$ cat src/rtl/sid_reg_writer.sv
// SID register writer: command FIFO drained one write per clkEn with per-command delay.
// Optional shadow register file enabled by SID_REG_WRITER_SHADOW_EN.
module sid_reg_writer #(
  parameter int unsigned DEPTH    = 8,
  parameter int unsigned MAX_ADDR = 'h18
) (
  input  logic                     clk,
  input  logic                     iRstN,
  input  logic                     clkEn,
  input  logic                     iCmdValid,
  input  logic [4:0]               iCmdAddr,
  input  logic [7:0]               iCmdData,
  input  logic [7:0]               iCmdDelay,
  output logic                     oCmdReady,
  output logic                     oWE,
  output logic [4:0]               oAddr,
  output logic [7:0]               oData,
  output logic [$clog2(DEPTH):0]   oLevel,
  output logic                     oIdle
`ifdef SID_REG_WRITER_SHADOW_EN
  ,
  input  logic [4:0]               iRdAddr,
  output logic [7:0]               oRdData
`endif
);

  localparam int AW = $clog2(DEPTH);
  localparam logic [AW:0] FULL = (AW+1)'(DEPTH);
  localparam logic [5:0] MAXA = 6'(MAX_ADDR);

  if (DEPTH < 2 || DEPTH > 64 || (DEPTH & (DEPTH - 1)) != 0) begin : g_bad_depth
    $error("DEPTH must be a power of two from 2 to 64");
  end
  if (MAX_ADDR > 31) begin : g_bad_max
    $error("MAX_ADDR must fit the 5-bit address");
  end

  typedef enum logic [1:0] {IDLE, ISSUE, WAIT} state_t;

  typedef struct packed {
    logic [7:0] delay;
    logic [4:0] addr;
    logic [7:0] data;
  } cmd_t;

  cmd_t          mem [DEPTH];
  cmd_t          head;
  logic [AW-1:0] wr_ptr;
  logic [AW-1:0] rd_ptr;
  logic [AW:0]   level;
  logic [7:0]    cnt;
  state_t        state;
  logic          push;
  logic          pop;

  assign oCmdReady = (level != FULL);
  assign push      = iCmdValid && oCmdReady;
  assign pop       = (state == IDLE) && clkEn && (level != '0);
  assign head      = mem[rd_ptr];
  assign oLevel    = level;
  assign oIdle     = (state == IDLE) && (level == '0);

  // Storage needs no reset: emptiness is carried by the pointers and level.
  always_ff @(posedge clk) begin
    if (push) begin
      mem[wr_ptr] <= '{delay: iCmdDelay, addr: iCmdAddr, data: iCmdData};
    end
  end

  always_ff @(posedge clk or negedge iRstN) begin
    if (!iRstN) begin
      state  <= IDLE;
      wr_ptr <= '0;
      rd_ptr <= '0;
      level  <= '0;
      cnt    <= '0;
      oWE    <= 1'b0;
      oAddr  <= '0;
      oData  <= '0;
    end else begin
      if (push) wr_ptr <= wr_ptr + 1'b1;
      if (pop)  rd_ptr <= rd_ptr + 1'b1;
      if (push && !pop) begin
        level <= level + 1'b1;
      end else if (pop && !push) begin
        level <= level - 1'b1;
      end
      unique case (state)
        IDLE: begin
          if (pop) begin
            state <= ISSUE;
            cnt   <= head.delay;
            // Out-of-range addresses still consume their slot but never strobe.
            if ({1'b0, head.addr} <= MAXA) begin
              oWE   <= 1'b1;
              oAddr <= head.addr;
              oData <= head.data;
            end
          end
        end
        ISSUE: begin
          oWE   <= 1'b0;
          state <= (cnt == '0) ? IDLE : WAIT;
        end
        WAIT: begin
          if (clkEn) begin
            cnt <= cnt - 1'b1;
            if (cnt == 8'd1) state <= IDLE;
          end
        end
        default: begin
          state <= IDLE;
          oWE   <= 1'b0;
        end
      endcase
    end
  end

`ifdef SID_REG_WRITER_SHADOW_EN
  logic [7:0] shadow [MAX_ADDR+1];

  always_ff @(posedge clk or negedge iRstN) begin
    if (!iRstN) begin
      for (int i = 0; i <= int'(MAX_ADDR); i++) shadow[i] <= '0;
      oRdData <= '0;
    end else begin
      if (oWE) shadow[oAddr] <= oData;
      oRdData <= ({1'b0, iRdAddr} <= MAXA) ? shadow[iRdAddr] : 8'h00;
    end
  end
`endif

endmodule

$ cat config.mk
export PLATFORM = ihp-sg13g2
export DESIGN_NAME = sid_reg_writer
export DESIGN_NICKNAME = d
export VERILOG_FILES = /design/src/rtl/sid_reg_writer.sv
export SDC_FILE = /design/constraint.sdc
export NUM_CORES = 1
export LEC_CHECK = 0
export ABC_AREA = 1
export ABC_CLOCK_PERIOD_IN_PS = 2600
export BUFFER_PORTS_ARGS = -buffer_cell sg13g2_buf_2
export CORE_UTILIZATION = 65
export CTS_CLUSTER_DIAMETER = 80
export DETAILED_ROUTE_END_ITERATION = 12
export PLACE_DENSITY = 0.87
export RECOVER_POWER = 100
export SETUP_SLACK_MARGIN = 0.05
export SLEW_MARGIN = 10
export SYNTH_ARGS = -nofsm -noshare
export SYNTH_HDL_FRONTEND = slang
export SYNTH_SLANG_ARGS = --single-unit
$ cat constraint.sdc
create_clock -name clk -period 2.6 [get_ports clk]
set_input_delay 0.13 -clock clk [delete_from_list [all_inputs] [get_ports clk]]
set_output_delay 0.13 -clock clk [all_outputs]
set_load 0.02 [all_outputs]
==> run_results.csv, run 1 <==
group,metric,value,unit
run_status,outcome,"complete, no violations",
critical_path,max_stage_delay,0.24,ns
critical_path,worst-r2r-setup-slack,0.49,ns
grt,grt_pass1_wl,51500,µm
sta,worstMarginPinSlew,0.754,ns
logic_synthesis,ys_types,30,
grt,grt-ovfl-total,0,
min_path,hold_path_end,"wr_ptr[0]$_DFFE_PN0P_",
drt,detail_route.wirelength,32500,µm
sta,fin_crit,2.11,ns
critical_path,crit_family,"simple AND/OR/NAND/NOR gates",
sta,period_share,81.3,%
placed_design,routabilityCongestion,0.466,
placed_design,io_buffers,44,
die,die_w,200,µm
critical_path,timing.rr.end,"oData[4]$_DFFE_PN0P_",
clock_tree,cts_tree,"built",
logic_synthesis,syn_avg_cell_area,16.3,µm²
critical_path,arrival,2.29,ns
logic_synthesis,synthCells,1085,
cells_and_area,nNetsFinal,1373,
clock_tree,post_cts_resized,0,
placed_design,place_ws,0.691,ns
drt,vias,8031,
placed_design,dp_hpwl,23900,µm
critical_path,cpMaxStageDelayCell,"dfrbpq_1",
drt,drtIter0Drc,322,
clock_tree,cts-root-buf,"buf_8",
drt,antenna_left,0,
critical_path,end_kind,"flip-flop",
logic_synthesis,yosys_warnings,1,
cells_and_area,mostFrequentLayoutCell,"nand2_1",
grt,grt_pass1_vias,7992,
drt,vias_per_cell,5.95,
pwr,p_per_area,528,mW/mm²
cells_and_area,n_antenna_cell,0,
cells_and_area,fillers,1115,
die,num_rows,43,
logic_synthesis,synth.ff_latch_count,202,
cells_and_area,area_growth,15.6,%
drt,wl_per_cell,24.1,µm
die,io_pins,45,
logic_synthesis,synth_top_cell_by_area,"dfrbpq_1",
die,nWellTaps,0,
sta,drv_fanout,0,
sta,setup_viol_count_final,0,
critical_path,cp_max_fo,8,
clock_tree,clk_pin_slew,0.03,ns
critical_path,cpMostUsedCell,"nand2_1",
drt,wl_metal3,14700,µm
logic_synthesis,synthFlopType,"dfrbpq_1",
sta,rsz0062_at_grt,"no",
sta,layout_setup_ws,0.487,ns
drt,wl_metal2,16600,µm
pwr,power_leakage,529,nW
logic_synthesis,synth_area_leaders,"dfrbpq_1 (56%), o21ai_1 (10%), nand2_1 (9.5%), nand3_1 (4.1%), nand2b_1 (2.5%)",
cells_and_area,layout_common_cells,"nand2_1 (246), dfrbpq_1 (202), o21ai_1 (194), tiehi (168), buf_1 (116)",
pwr,peakVddDrop,0.00857,V
grt,grt_max_degree,9,
critical_path,r2r-start,"rd_ptr[0]$_DFFE_PN0P_",
min_path,hold_path_startpoint,"iCmdValid",
min_path,min_path_cells,3,
die,core_area,0.0267,mm²
sta,holdWs,0.0962,ns
min_path,worstHoldPathType,"in2reg",
die,floorplan.initialDensity,66.1,%
sta,relSlewSlack,69.9,%
clock_tree,clock-sinks,202,
drt,dr.pass1.iters,4,
run,maxCapViolCount,0,
clock_tree,cts_setup_buffers,0,
sta,hold_viol,0,
sta,tns,0,ns
critical_path,path_class,"reg2reg",
sta,fin_skew,0.0123,ns
drt,wl_metal4,1250,µm
die,die_y,200,µm
logic_synthesis,netlist_area,0.0176,mm²
critical_path,cp.required,2.77,ns
cells_and_area,ff_latch_area,0.00990,mm²
placed_design,placed_area,0.0191,mm²
critical_path,r2r_cells,13,
drt,drc_errors,0,
critical_path,path_cells,"buf_1 -> nand2_1 -> inv_1 -> buf_1 -> a21oi_1 -> nand3_1 -> nand2_1 -> nor2_2 -> nand2_1 -> nand2_1 -> buf_1 -> nand2_1 -> nand2_2",
logic_synthesis,yosysTopAreaCellShare,56.1,%
cells_and_area,layout-drive-gt1-share,5.93,%
clock_tree,insertion_delay,0.30,ns
clock_tree,ctsHtreeMaxLevel,2,
grt,grt.total_usage,10.8,%
grt,antenna_found_initial,0,
cells_and_area,fin_area,0.0204,mm²
critical_path,path_buf_inv,4,
sta,timing.fmax,0.473,GHz
logic_synthesis,yosysSeqAreaShare,56.1,%
clock_tree,cts_hold_buf,0,
critical_path,cp-start-kind,"flip-flop",
clock_tree,clockBufferDepth,3,
clock_tree,numCtsBuffers,31,
die,dieArea,0.0399,mm²
sta,slew_violations,0,
cells_and_area,multi_input_comb_area,0.00636,mm²
==> per-stage QoR <==
step	cells	power [mW]	util (%)
floorplan	1252	7.61	-
global placement	1315	7.99	71.4
detailed placement	1315	8.11	71.4
CTS	1349	10.8	76.8
global route	1349	11.2	76.4
finish	1349	10.8	76.4
==> where the power goes <==
| part | total [mW] | switching, mW | internal (mW) |
|---|---|---|---|
| sequential | 6.37 | 0.462 | 5.91 |
| combinational | 1.76 | 1.03 | 0.734 |
| clock | 2.64 | 0.892 | 1.75 |
==> worst register-to-register path, delay by kind of cell, from the launching register on <==
family	cells	stage delay, ns
flip-flops	1	0.24
AND/OR/NAND/NOR	8	0.93
AO/OA/AOI/OAI	1	0.10
buffers and inverters	4	0.72
==> layer usage <==
layer,part of all wire (%),GRT usage (%)
Metal5,0.074,0
Metal4,3.8,0.0779
Metal3,45,17.6
Metal2,51,26.6
==> worst max path at each step <==
stage / from / to / slack, ns / cells past startpoint
floorplan: oLevel[0]$_DFFE_PN0P_ / mem[1][10]$_DFFE_PP_ / 1.39 / 10
global placement: rd_ptr[0]$_DFFE_PN0P_ / oData[7]$_DFFE_PN0P_ / 0.77 / 15
detailed placement: rd_ptr[0]$_DFFE_PN0P_ / oData[7]$_DFFE_PN0P_ / 0.69 / 14
CTS: rd_ptr[0]$_DFFE_PN0P_ / oData[7]$_DFFE_PN0P_ / 0.68 / 14
global route: oLevel[0]$_DFFE_PN0P_ / mem[1][16]$_DFFE_PP_ / 0.29 / 8
finish: rd_ptr[0]$_DFFE_PN0P_ / oData[4]$_DFFE_PN0P_ / 0.49 / 13
==> cell usage after synthesis, types with 3 or more instances <==
cell type	n
a21o_1	3
a21oi_1	42
a221oi_1	8
a22oi_1	10
buf_1	16
buf_2	37
buf_4	15
buf_8	9
dfrbpq_1	202
inv_1	64
inv_2	4
nand2_1	232
nand2_2	28
nand2b_1	49
nand3_1	80
nand4_1	4
nor2_1	27
nor2_2	4
nor2b_1	23
nor3_1	7
nor4_1	7
o21ai_1	194
xnor2_1	9
==> cell families after synthesis <==
logic type / synth area share, %
simple gates: 22.0
other cells: 0.0412
flops: 56.1
xor+xnor: 0.741
buf+inv: 7.35
compound gates: 13.7
==> layout make-up <==
cell class | instances | share of cell area, %
sequential | 202 | 48.6
multi-input combinational | 735 | 31.2
clock buffer | 34 | 7.03
tie | 168 | 5.98
timing repair buffer | 140 | 5.20
inverter | 70 | 2.00
==> sequential cells by signal, summed over array words and instances, names as in the netlist <==
register	flops
cnt	8
mem	168
oAddr	5
oData	8
oLevel	4
oWE	1
rd_ptr	3
state	2
wr_ptr	3
Note: power is estimated with default switching activity, not from simulation.
==> run 2, diff against run 1 <==
--- a/config.mk
+++ b/config.mk
@@ -5,13 +5,13 @@
 export SDC_FILE = /design/constraint.sdc
 export NUM_CORES = 1
 export LEC_CHECK = 0
-export ABC_AREA = 1
-export ABC_CLOCK_PERIOD_IN_PS = 2600
+export ABC_AREA = 0
+export ABC_CLOCK_PERIOD_IN_PS = 2100
 export BUFFER_PORTS_ARGS = -buffer_cell sg13g2_buf_2
-export CORE_UTILIZATION = 65
+export CORE_UTILIZATION = 60
 export CTS_CLUSTER_DIAMETER = 80
 export DETAILED_ROUTE_END_ITERATION = 12
-export PLACE_DENSITY = 0.87
+export PLACE_DENSITY = 0.81
 export RECOVER_POWER = 100
 export SETUP_SLACK_MARGIN = 0.05
 export SLEW_MARGIN = 10
==> constraint.sdc (replaced) <==
create_clock -name clk -period 2.1 [get_ports clk]
set_input_delay 0.105 -clock clk [delete_from_list [all_inputs] [get_ports clk]]
set_output_delay 0.105 -clock clk [all_outputs]
set_load 0.02 [all_outputs]
==> run 2 against run 1 <==
  * Utilization shrank 6.5 points
  * Sequential cell count is the same
  * Global-route usage shrank 1.9 points
  * Clock power grew 24%
  * Critical path depth shrank 7
  * Count of clock-buffer cells in the layout is the same
  * Register-to-register slack lost 0.28 ns
  * Non-clock buffer count shrank 41
  * Synthesized cell count shrank 41%
  * Area after synthesis shrank 1.3%
  * First-iteration DRC count shrank 15%
  * Critical endpoint is now mem[2][17]$_DFFE_PP_
  * Largest power group unchanged
  * Highest routed layer is now Metal4
==> run_results.csv, run 2 <==
group,metric,value,unit
cells_and_area,final_util,69.9,%
drt,wl_metal4,399,µm
logic_synthesis,synthFlopType,"dfrbpq_1",
drt,dr.pass1.iters,4,
sta,drv_fanout,0,
logic_synthesis,synthCells,644,
clock_tree,cts-root-buf,"buf_8",
logic_synthesis,synth.ff_latch_count,202,
grt,grt-ovfl-total,0,
sta,hold_viol,0,
clock_tree,post_cts_resized,0,
grt,grt_pass1_vias,6003,
die,io_pins,45,
die,die_w,205,µm
logic_synthesis,synth_most_common_cell,"dfrbpq_1",
critical_path,cp_max_fo,8,
drt,wl_metal3,12800,µm
critical_path,end_kind,"flip-flop",
die,die_y,205,µm
drt,vias_per_cell,6.34,
sta,timing.fmax,0.529,GHz
drt,drc_errors,0,
logic_synthesis,synth_area_leaders,"dfrbpq_1 (57%), mux2_1 (21%), mux4_1 (9.2%), buf_8 (3.0%), buf_1 (1.4%)",
die,floorplan.initialDensity,61.6,%
min_path,worstHoldPathType,"in2reg",
cells_and_area,largest_reg_flops,168,
cells_and_area,fin_area,0.0198,mm²
critical_path,arrival,2.07,ns
pwr,peakVddDrop,0.00989,V
sta,holdWs,0.0546,ns
cells_and_area,largest_register,"mem",
sta,worstMarginPinSlew,0.549,ns
pwr,power_leakage,690,nW
cells_and_area,layout_common_cells,"dfrbpq_1 (202), mux2_1 (198), tiehi (168), buf_1 (75), mux4_1 (42)",
drt,top_layer,"Metal4",
critical_path,cp.required,2.28,ns
grt,grt_max_degree,9,
clock_tree,clk_pin_slew,0.03,ns
grt,grt.total_usage,8.97,%
drt,detail_route.wirelength,28100,µm
drt,wl_metal2,14900,µm
logic_synthesis,syn_avg_cell_area,27.0,µm²
logic_synthesis,yosysSeqAreaShare,56.9,%
sta,tns,0,ns
grt,grt_pass1_wl,43600,µm
critical_path,worst-r2r-setup-slack,0.21,ns
cells_and_area,nNetsFinal,898,
run_status,outcome,"complete, no violations",
clock_tree,numCtsBuffers,31,
pwr,p_per_area,829,mW/mm²
die,num_rows,44,
clock_tree,cts_setup_buffers,0,
die,dieArea,0.0421,mm²
clock_tree,clockBufferDepth,3,
sta,setup_viol_count_final,0,
cells_and_area,stdcell_count,874,
logic_synthesis,netlist_area,0.0174,mm²
clock_tree,cts_tree,"built",
cells_and_area,top_regs,"mem x168, cnt x8, oData x8",
clock_tree,clock-sinks,202,
sta,rsz0062_at_grt,"no",
sta,period_share,90.1,%
sta,fin_crit,1.89,ns
die,nWellTaps,0,
cells_and_area,mostFrequentLayoutCell,"dfrbpq_1",
logic_synthesis,yosysTopAreaCellShare,56.9,%
sta,relSlewSlack,78.1,%
logic_synthesis,synth_top_cells_by_count,"dfrbpq_1 (202), mux2_1 (198), mux4_1 (42)",
sta,fin_skew,0.00892,ns
clock_tree,insertion_delay,0.30,ns
critical_path,path_class,"reg2reg",
clock_tree,cts_hold_buf,0,
placed_design,io_buffers,44,
drt,wl_per_cell,32.2,µm
cells_and_area,n_antenna_cell,0,
logic_synthesis,yosys_warnings,1,
sta,slew_violations,0,
clock_tree,ctsHtreeMaxLevel,2,
die,core_area,0.0283,mm²
logic_synthesis,ys_types,38,
drt,antenna_left,0,
cells_and_area,layout-drive-gt1-share,7.44,%
logic_synthesis,synth_top_cell_by_area,"dfrbpq_1",
placed_design,placed_cells,840,
drt,drtIter0Drc,273,
placed_design,routabilityCongestion,0.468,
drt,vias,5542,
critical_path,cp-start-kind,"flip-flop",
placed_design,placed_area,0.0184,mm²
run,maxCapViolCount,0,
cells_and_area,area_growth,13.5,%
placed_design,dp_hpwl,20800,µm
grt,antenna_found_initial,0,
run 2: cell count changes in the layout (fill, tap and decap cells not counted), sizes merged, moves of 7 or more:
cell    previous run  this run
nor2b             25         3
nand2b            49         7
nor2              31        10
o21ai            194        24
nand3             80         8
mux2               0       198
inv               70        14
nand2            260        14
a221oi             8         1
buf              174       133
mux4               0        42
a21oi             43        11
a22oi             10         3
run 2: cell type report:
class | count | area, µm²
Tie cell | 168 | 1220
Inverter | 14 | 90.7
Sequential cell | 202 | 9900
Fill cell | 1129 | 8510
Multi-Input combinational cell | 357 | 6350
Clock buffer | 34 | 1430
Timing Repair Buffer | 99 | 762
run 2: layer usage:
metal	track usage, %	vias up
Metal5	0	-
Metal4	0.0527	0
Metal3	14.4	85
Metal2	22.2	2635
Metal1	-	2822
run 2: path summary, 6_finish.rpt:
path	startpoint	to	depth (start not counted)
setup / recovery	oLevel[0]$_DFFE_PN0P_	mem[2][17]$_DFFE_PP_	6
max in group asynchronous	iRstN	oData[3]$_DFFE_PN0P_	3
hold / removal	iCmdData[6]	mem[6][6]$_DFFE_PP_	2
hold reg to reg	oWE$_DFFE_PN0P_	oWE$_DFFE_PN0P_	2
min in group asynchronous	iRstN	oLevel[1]$_DFFE_PN0P_	1
setup reg to reg	oLevel[0]$_DFFE_PN0P_	mem[2][17]$_DFFE_PP_	6
run 2: kinds of logic (layout without fill, tap and decap cells):
kind of cell / count (synthesis) / count (layout) / synth area share [%]
xor gates and xnor gates: 8 / 8 / 0.668
AOI/OAI and AO/OA: 43 / 43 / 2.42
buffers and inverters: 84 / 147 / 6.44
muxes: 240 / 240 / 29.9
other: 1 / 168 / 0.0417
DFF: 202 / 202 / 56.9
and+or+nand+nor: 66 / 66 / 3.70
run 2: metrics by stage:
| step | power (mW) | setup slack [ns] |
|---|---|---|
| 2_1_floorplan | 12.4 | 0.838 |
| 3_3_place_gp | 13.0 | 0.307 |
| 3_5_place_dp | 13.2 | 0.281 |
| 4_1_cts | 16.5 | 0.300 |
| 5_1_grt | 17.0 | 0.0681 |
| 6_report | 16.4 | 0.209 |
run 2: critical path, cell delays in order, from the launching register on:
cell and delay [ns]:
dfrbpq_1 0.27, nor3_1 0.10, a21oi_1 0.27, nand2_2 0.15, nor3_2 0.45, buf_1 0.31
mux2_1 0.21
run 2: where the power goes:
part | internal, mW | total [mW] | switching [mW]
combinational | 2.68 | 4.43 | 1.75
sequential | 7.88 | 8.68 | 0.803
clock | 2.17 | 3.27 | 1.10
total | 12.7 | 16.4 | 3.65
